$ cat src/rtl/timer_seq_ctrl_pkg.sv
// Shared definitions for the timer sequencer: FSM state encodings, mode
// constants and the default counter width.
package timer_seq_ctrl_pkg;

    localparam int DEFAULT_WIDTH = 6;

    typedef enum logic [1:0] {
        ST_IDLE = 2'b00,
        ST_RUN  = 2'b01,
        ST_HOLD = 2'b10
    } state_t;

    localparam logic MODE_ONESHOT  = 1'b0;
    localparam logic MODE_PERIODIC = 1'b1;

endpackage

$ cat src/rtl/timer_seq_ctrl_if.sv
// Host-side request/status bundle of the timer sequencer.
interface timer_seq_ctrl_if #(
    parameter int WIDTH = timer_seq_ctrl_pkg::DEFAULT_WIDTH
);
    logic             start;
    logic [WIDTH-1:0] load_val;
    logic             mode;
    logic             pause;
    logic             abort;
    logic [WIDTH-1:0] count;
    logic             busy;
    logic             done;
    logic [1:0]       state;

    modport master (
        output start, load_val, mode, pause, abort,
        input  count, busy, done, state
    );

    modport slave (
        input  start, load_val, mode, pause, abort,
        output count, busy, done, state
    );
endinterface

$ cat src/rtl/timer_seq_ctrl_dn_counter.sv
// WIDTH-bit down-counter register: load has priority over decrement,
// is_one flags the terminal value one cycle before zero.
module dn_counter #(
    parameter int WIDTH = 6
) (
    input  logic             clk,
    input  logic             clr,
    input  logic             load,
    input  logic [WIDTH-1:0] load_data,
    input  logic             dec_en,
    output logic [WIDTH-1:0] count,
    output logic             is_one
);

    // Counter register with synchronous active-low clear
    always_ff @(posedge clk) begin
        if (!clr) begin
            count <= {WIDTH{1'b0}};
        end else if (load) begin
            count <= load_data;
        end else if (dec_en) begin
            count <= count - WIDTH'(1);
        end else begin
            count <= count;
        end
    end

    assign is_one = (count == WIDTH'(1));

endmodule

$ cat src/rtl/timer_seq_ctrl.sv
// Down-counter sequencer: one-shot/periodic intervals with pause and abort,
// busy level and a registered one-cycle terminal-count pulse.
module timer_seq_ctrl
    import timer_seq_ctrl_pkg::*;
#(
    parameter int WIDTH = DEFAULT_WIDTH
) (
    input  logic                 clk,
    input  logic                 clr,
    timer_seq_ctrl_if.slave      bus
);

    state_t           state_r;
    logic             busy_r;
    logic             done_r;
    logic [WIDTH-1:0] reload_r;
    logic             mode_r;

    logic             ctl_load_s;
    logic [WIDTH-1:0] ctl_data_s;
    logic             ctl_dec_s;
    logic             is_one_s;
    logic             start_ok_s;

    assign start_ok_s = bus.start && (bus.load_val != {WIDTH{1'b0}});

    // Counter command decode; follows the same priority as the FSM below
    always_comb begin
        ctl_load_s = 1'b0;
        ctl_data_s = {WIDTH{1'b0}};
        ctl_dec_s  = 1'b0;
        case (state_r)
            ST_IDLE: begin
                if (bus.abort) begin
                    ctl_load_s = 1'b1;
                end else if (!bus.pause && start_ok_s) begin
                    ctl_load_s = 1'b1;
                    ctl_data_s = bus.load_val;
                end else begin
                    ctl_load_s = 1'b0;
                end
            end
            ST_RUN: begin
                if (bus.abort) begin
                    ctl_load_s = 1'b1;
                end else if (bus.pause) begin
                    ctl_dec_s = 1'b0;
                end else if (is_one_s && (mode_r == MODE_PERIODIC)) begin
                    ctl_load_s = 1'b1;
                    ctl_data_s = reload_r;
                end else begin
                    ctl_dec_s = 1'b1;
                end
            end
            ST_HOLD: begin
                if (bus.abort) begin
                    ctl_load_s = 1'b1;
                end else begin
                    ctl_load_s = 1'b0;
                end
            end
            default: begin
                ctl_load_s = 1'b1;
            end
        endcase
    end

    // Sequencer FSM with registered busy/done and latched interval settings
    always_ff @(posedge clk) begin
        if (!clr) begin
            state_r  <= ST_IDLE;
            busy_r   <= 1'b0;
            done_r   <= 1'b0;
            reload_r <= {WIDTH{1'b0}};
            mode_r   <= MODE_ONESHOT;
        end else begin
            done_r <= 1'b0;
            case (state_r)
                ST_IDLE: begin
                    if (!bus.abort && !bus.pause && bus.start) begin
                        if (start_ok_s) begin
                            reload_r <= bus.load_val;
                            mode_r   <= bus.mode;
                            state_r  <= ST_RUN;
                            busy_r   <= 1'b1;
                        end else begin
                            done_r <= 1'b1;
                        end
                    end
                end
                ST_RUN: begin
                    if (bus.abort) begin
                        state_r <= ST_IDLE;
                        busy_r  <= 1'b0;
                    end else if (bus.pause) begin
                        state_r <= ST_HOLD;
                    end else if (is_one_s) begin
                        done_r <= 1'b1;
                        if (mode_r == MODE_ONESHOT) begin
                            state_r <= ST_IDLE;
                            busy_r  <= 1'b0;
                        end
                    end
                end
                ST_HOLD: begin
                    if (bus.abort) begin
                        state_r <= ST_IDLE;
                        busy_r  <= 1'b0;
                    end else if (!bus.pause) begin
                        state_r <= ST_RUN;
                    end
                end
                default: begin
                    state_r <= ST_IDLE;
                    busy_r  <= 1'b0;
                end
            endcase
        end
    end

    dn_counter #(.WIDTH(WIDTH)) u_cnt (
        .clk       (clk),
        .clr       (clr),
        .load      (ctl_load_s),
        .load_data (ctl_data_s),
        .dec_en    (ctl_dec_s),
        .count     (bus.count),
        .is_one    (is_one_s)
    );

    assign bus.busy  = busy_r;
    assign bus.done  = done_r;
    assign bus.state = state_r;

endmodule

$ cat src/flat_wrapper.sv
// flat-port wrapper written by rule: the top's interface ports become plain ports
module timer_seq_ctrl_flat import timer_seq_ctrl_pkg::*;
#(
    parameter int WIDTH = DEFAULT_WIDTH
)
  (clk, clr, bus_start, bus_load_val, bus_mode, bus_pause, bus_abort, bus_count, bus_busy, bus_done, bus_state);
  timer_seq_ctrl_if #(.WIDTH(WIDTH)) bus_i ();
  input  logic clk;
  input  logic clr;
  input wire logic [$bits(bus_i.start)-1:0] bus_start;
  input wire logic [$bits(bus_i.load_val)-1:0] bus_load_val;
  input wire logic [$bits(bus_i.mode)-1:0] bus_mode;
  input wire logic [$bits(bus_i.pause)-1:0] bus_pause;
  input wire logic [$bits(bus_i.abort)-1:0] bus_abort;
  output wire logic [$bits(bus_i.count)-1:0] bus_count;
  output wire logic [$bits(bus_i.busy)-1:0] bus_busy;
  output wire logic [$bits(bus_i.done)-1:0] bus_done;
  output wire logic [$bits(bus_i.state)-1:0] bus_state;
  assign bus_i.start = bus_start;
  assign bus_i.load_val = bus_load_val;
  assign bus_i.mode = bus_mode;
  assign bus_i.pause = bus_pause;
  assign bus_i.abort = bus_abort;
  assign bus_count = bus_i.count;
  assign bus_busy = bus_i.busy;
  assign bus_done = bus_i.done;
  assign bus_state = bus_i.state;
  timer_seq_ctrl #(.WIDTH(WIDTH)) u_core (.clk(clk), .clr(clr), .bus(bus_i));
endmodule
$ cat config.mk
export PLATFORM = ihp-sg13g2
export DESIGN_NAME = timer_seq_ctrl_flat
export DESIGN_NICKNAME = d
export VERILOG_FILES = /design/src/rtl/timer_seq_ctrl_pkg.sv /design/src/rtl/timer_seq_ctrl_if.sv /design/src/rtl/timer_seq_ctrl_dn_counter.sv /design/src/rtl/timer_seq_ctrl.sv /design/src/flat_wrapper.sv
export SDC_FILE = /design/constraint.sdc
export NUM_CORES = 1
export LEC_CHECK = 0
export ABC_AREA = 1
export BUFFER_PORTS_ARGS = -buffer_cell sg13g2_buf_2
export CAP_MARGIN = 20
export CELL_PAD_IN_SITES_DETAIL_PLACEMENT = 1
export CELL_PAD_IN_SITES_GLOBAL_PLACEMENT = 2
export CORE_MARGIN = 17
export CORE_UTILIZATION = 31
export DETAILED_ROUTE_END_ITERATION = 7
export PLACE_DENSITY = 0.83
export SYNTH_ARGS = -nofsm -noshare
export SYNTH_HDL_FRONTEND = slang
export SYNTH_SLANG_ARGS = --single-unit
$ cat constraint.sdc
create_clock -name clk -period 1 [get_ports clk]
set_input_delay 0 -clock clk [delete_from_list [all_inputs] [get_ports clk]]
set_output_delay 0 -clock clk [all_outputs]
set_load 0.01 [all_outputs]
# == Yosys cells after proc, flatten, opt, wreduce, memory -nomap -nowiden ==
# Index checks and enable logic that the tools add are counted.
# totals
wordCells,74
inputBits,12
out_inout_bits,10
reg_bits,17
# classes
n_eq_ne,12
reduce_logical,13
n_addsub,1
mux,42
# op_table
op,count
6-bit two-way mux,7
1-bit two-way mux,22
2-bit two-way mux,8
6-bit one-hot mux with 2 select lines,1
3-bit inequality test (second input constant),3
6-bit by 1-bit == test with 1-bit output (second input constant),1
1-bit one-hot mux with 3 select lines,2
2-bit one-hot mux with 3 select lines,1
6-bit AND reduction,1
6-bit nonzero test,1
6-bit by 1-bit subtractor with 6-bit output (second input constant),1
1-bit logical AND,5
5-bit AND reduction,1
2-bit by 1-bit inequality test with 1-bit output (second input constant),2
4-bit by 3-bit inequality test with 1-bit output (second input constant),1
4-bit inequality test (second input constant),1
3-bit by 2-bit inequality test with 1-bit output (second input constant),1
3-bit AND reduction,1
2-bit by 1-bit == test with 1-bit output (second input constant),1
2-bit == test (second input constant),1
1-bit zero test,2
2-bit zero test,1
2-bit inequality test (second input constant),1
1-bit one-hot mux with 2 select lines,1
2-bit nonzero test,1

# == Depth between registers and ports, before layout ==
# logic_depth
depth_word,8
depth_mapped,11
ltp_nobuf,10

# == Modules after synthesis ==
# A second synthesis with hierarchy kept.
# hier_totals
hier_cells,150
hier_area_um2,1970.2
# modules_own_cells
mod,instances,cells_per_inst,area_per_inst_um2,seq_area_each_um2
timer_seq_ctrl,1,99,1275.5,538.9
dn_counter,1,51,694.7,293.9

# == Worst setup path before layout ==
# Ideal clock, no wire load.
# synth_path
path_type,reg2reg
from,"register u_core.state_r[1], in the netlist u_core.bus.state[1]"
to,register u_core.reload_r[1]
stages_incl_launch_ff,8
arrival_ns,0.897
path_slack_ns,-0.020
setup_time_ns,0.122
path_buffers,1
synth_period_minus_slack_ns,1.020
required_time_ns,0.878
path_cell_list,dfrbpq_1 > inv_8 > nand2_2 > nor3_2 > nand2b_2 > buf_4 > o21ai_1 > a21oi_1
# synth_between
elab_chain_cells,2
# synth_rtl
element,line,source
from (decl),timer_seq_ctrl.sv:13,state_t state_r;
from (signal assigned),timer_seq_ctrl.sv:71,state_r <= ST_IDLE;
from (signal assigned),timer_seq_ctrl.sv:84,state_r <= ST_RUN;
from (signal assigned),timer_seq_ctrl.sv:93,state_r <= ST_IDLE;
2-bit zero test,timer_seq_ctrl.sv:78,case (state_r)
3-bit AND reduction (no line),--,
to (signal assigned),timer_seq_ctrl.sv:74,reload_r <= {WIDTH{1'b0}};
to (signal assigned),timer_seq_ctrl.sv:82,reload_r <= bus.load_val;
to (decl),timer_seq_ctrl.sv:16,logic [WIDTH-1:0] reload_r;
# Every way passes these cells.
# A chain may end at the register's enable or synchronous reset.

# == Final worst setup path ==
# layout_path
from,register u_core.u_cnt.count[2]
to,register u_core.u_cnt.count[2]
# layout_between
elab_chain_cells,7
elab_cells_between_ends,18
cone_classes,add/sub (1); eq/ne (1); mux (14); reduce/logical (2)
# layout_rtl
element,line,source
from (decl),timer_seq_ctrl_dn_counter.sv:11,"output logic [WIDTH-1:0] count,"
from (signal assigned),timer_seq_ctrl_dn_counter.sv:18,count <= {WIDTH{1'b0}};
from (signal assigned),timer_seq_ctrl_dn_counter.sv:20,count <= load_data;
from (signal assigned),timer_seq_ctrl_dn_counter.sv:22,count <= count - WIDTH'(1);
6-bit by 1-bit == test with 1-bit output,timer_seq_ctrl_dn_counter.sv:28,assign is_one = (count == WIDTH'(1));
1-bit logical AND,timer_seq_ctrl.sv:48,end else if (is_one_s && (mode_r == MODE_PERIODIC)) begin
1-bit two-way mux or 6-bit two-way mux (tied branches),timer_seq_ctrl.sv:48,
1-bit two-way mux or 6-bit two-way mux (tied branches),timer_seq_ctrl.sv:46,end else if (bus.pause) begin
1-bit two-way mux or 6-bit two-way mux (tied branches),timer_seq_ctrl.sv:44,if (bus.abort) begin
"1-bit one-hot mux with 3 select lines, or another cell as far along",timer_seq_ctrl.sv:32,case (state_r)
6-bit two-way mux or 2-bit nonzero test (tied branches),--,
# Several ways; a longest one is shown, not always the timed one. The select of a mux whose other input is x is not followed.

==> flow_summary_export.csv <==
group,metric,value,unit
status,outcome,"complete, but fails checks",
status,violations,"negative setup slack",
finish,finish.utilization,42.80,%
routing,drt_iter0_drc,59,
floorplanning,fp.dieH,115.7,microns
floorplanning,rows,21,
floorplanning,core_area,6439,sq um
routing,wl_metal3,1939,microns
yosys,synth_cells,153,
run,drv_cap,0,
clock_network,cts_max_level,2,
yosys,syn_avg_cell_area,13.51,sq um
floorplanning,fp.dieW,115.7,microns
timing,rsz0062_at_grt,"yes",
routing,firstDrtPassIters,4,
power_and_ir_drop,power.density,610.2,nW/um^2
power_and_ir_drop,power.share.clock,22.3,%
timing,maxSlewHeadroom,93.48,%
finish,final_nets,234,
place,place.port_buffers,21,
timing,fmax,0.9199,GHz
yosys,synthTopCellsByArea,"dfrbpq_1 40%, nand2_1 9.5%, a21oi_1 5.3%",
setup_path,start_kind,"flip-flop",
yosys,synth-seq-cells,17,
clock_network,cts_buffer_depth,2,
yosys,synth_ff_type,"dfrbpq_1",
timing,period_share,108.7,%
routing,metal4_length,58,microns
timing,setup_viol,6,
yosys,synth_cell_types,25,
timing,hold-worst-slack,0.007770,ns
floorplanning,ios,22,
power_and_ir_drop,p_int,0.001313,W
clock_network,clk_latency,0.19,ns
finish,n_fill_cell,499,
yosys,ys_warn_count,1,
routing,wl_per_cell,20.75,microns
routing,routed-via-count,1151,
place,gp_congestion,0.4913,
routing,drt-metal2-wl,2630,microns
finish,drive_above_1_share,30.94,%
clock_network,cts_buffers,5,
timing,setup_ws,-0.08713,ns
finish,antenna_cells,0,
min_path,min_path_type,"input pin to flip-flop",
timing,worst_pin_slew,0.1634,ns
yosys,synth_top_area_share,40.30,%
global_routing,overflow,0,
yosys,syn-cell-area,2067,sq um
floorplanning,initial_core_util,32.09,%
place,hpwl,3790,microns
routing,drc,0,
setup_path,cp_max_fo,7,
clock_network,tritoncts,"done",
routing,totalWireLength,4628,microns
global_routing,track_usage,5.051,%
setup_path,cp_slowest_cell,"dfrbpq_2",
setup_path,cp.required,1.07,ns
place,dpl_worst_slack,-0.04759,ns
yosys,synth.most_common_cell,"nand2_1",
floorplanning,nWellTaps,0,
setup_path,crit_arrival,1.16,ns
clock_network,clock_sinks,17,
timing,drv_fanout,0,
power_and_ir_drop,power.switching,0.0003686,W
setup_path,cpPeakStageDelay,0.19,ns
clock_network,clk_transition_reported_paths,0.05,ns
global_routing,grt_pass1_vias,1261,
timing,hold_violations,0,
routing,drtAntennaViolNets,0,
setup_path,worst_setup_path_end_kind,"flip-flop",
yosys,yosysSeqAreaShare,40.30,%
power_and_ir_drop,p_seq_share,58.9,%
global_routing,antenna_found_initial,0,
setup_path,crit_type,"flip-flop to flip-flop",
timing,finClkSkew,0.008401,ns
yosys,yosys.area.top_type,"dfrbpq_1",
setup_path,path_cells,"nor2_2, nand2_2, nor2_2, nand3_1, nand2_1, nand2_2, buf_8, nand3_1, nand2_1, nor2b_1, nor2_1",
timing,period_needed,1.087,ns
global_routing,grt_pass1_wl,7509,microns
power_and_ir_drop,netSwitchingFraction,21.92,%
global_routing,grt_max_degree,9,
clock_network,root_buffer,"buf_4",
finish,syn_to_final_growth,33.36,%
timing,drv_slew,0,
power_and_ir_drop,p_leak,218.0,nW
power_and_ir_drop,comb_power_share,18.8,%
routing,via_per_inst,5.161,
yosys,synth_common_cells,"27 x nand2_1, 17 x dfrbpq_1, 15 x inv_1",
floorplanning,die_area,13370,sq um
power_and_ir_drop,irDropWorstVdd,9.206,mV
metal layers:
metal,up-vias,share of wire [%],GRT usage (%)
Metal4,0,1.3,0
Metal1,636,-,-
Metal3,17,42,7.755
Metal2,498,57,13.17
Metal5,-,0,0
what timing repair did:
| item | in CTS | in global routing |
|---|---|---|
| gates resized for setup | 5 | 14 |
| hold buffers | 1 | 0 |
| setup endpoints to repair | 7 | 14 |
| setup buffers | 2 | 4 |
| hold endpoints to repair | 1 | 0 |
| pin swaps | 3 | 7 |
cell families (layout without fill, tap and decap cells):
family	count (synthesis)	after routing	share of synthesized area, %
xor+xnor	4	4	2.810
buf+inv	23	77	9.307
simple gates	85	85	36.70
other cells	1	17	0.3512
compound gates	23	23	10.53
flops	17	17	40.30
power groups by stage:
stage                     logic [W]  clock network [W]  registers (W)
after detailed placement   0.000288                  0        0.00100
after floorplan            0.000170                  0        0.00101
after global routing       0.000354           0.000424       0.000994
after CTS                  0.000299           0.000393       0.000989
final                      0.000316           0.000374       0.000991
after global placement     0.000280                  0       0.000999
final timing paths:
path | from | endpoint | slack, ns | cells past startpoint
worst max-delay path | u_core.u_cnt.count[2] | u_core.u_cnt.count[2] | -0.09 | 11
worst min-delay path | bus_load_val[3] | u_core.reload_r[3] | 0.008 | 3
worst max register to register | u_core.u_cnt.count[2] | u_core.u_cnt.count[2] | -0.09 | 11
worst min register to register | u_core.reload_r[2] | u_core.reload_r[2] | 0.30 | 2
sequential cells by signal (all words and copies together) (netlist names):
signal,count
u_core.reload_r,6
u_core.mode_r,1
u_core.bus.state,2
u_core.bus.done,1
u_core.u_cnt.count,6
u_core.bus.busy,1
critical path, delay by kind of cell (launching register included):
family,cells,cell delay (ns)
flops,1,0.19
simple gates,10,0.68
buf+inv,1,0.11
cell usage in the layout (no fill, tap or decap), drive strengths merged:
cell	n
a21oi	12
a22oi	5
buf	54
dfrbpq	17
dlygate4sd3	1
inv	22
nand2	32
nand2b	2
nand3	11
nand4	7
nor2	19
nor2b	7
nor3	5
o21ai	6
or2	2
tiehi	17
xnor2	4
through the flow:
stage	total power [W]	std cells	TNS [ns]	instance area (sq um)
floorplan	0.001180	169	0	2186
global placement	0.001279	209	-0.01800	2509
detailed placement	0.001289	209	-0.1686	2509
CTS	0.001681	220	-0.2330	2651
global route	0.001771	223	-1.278	2756
finish	0.001682	223	-0.3795	2756
area by class of cell:
type	count	area, sq um	area share (%)
Clock inverter	3	16.33	0.5925
Clock buffer	5	72.58	2.633
Timing Repair Buffer	50	495.3	17.97
Tie cell	17	123.4	4.477
Sequential cell	17	838.3	30.41
Multi-Input combinational cell	112	1078	39.10
Inverter	19	132.5	4.806
Power figures use the tool's default switching activity.
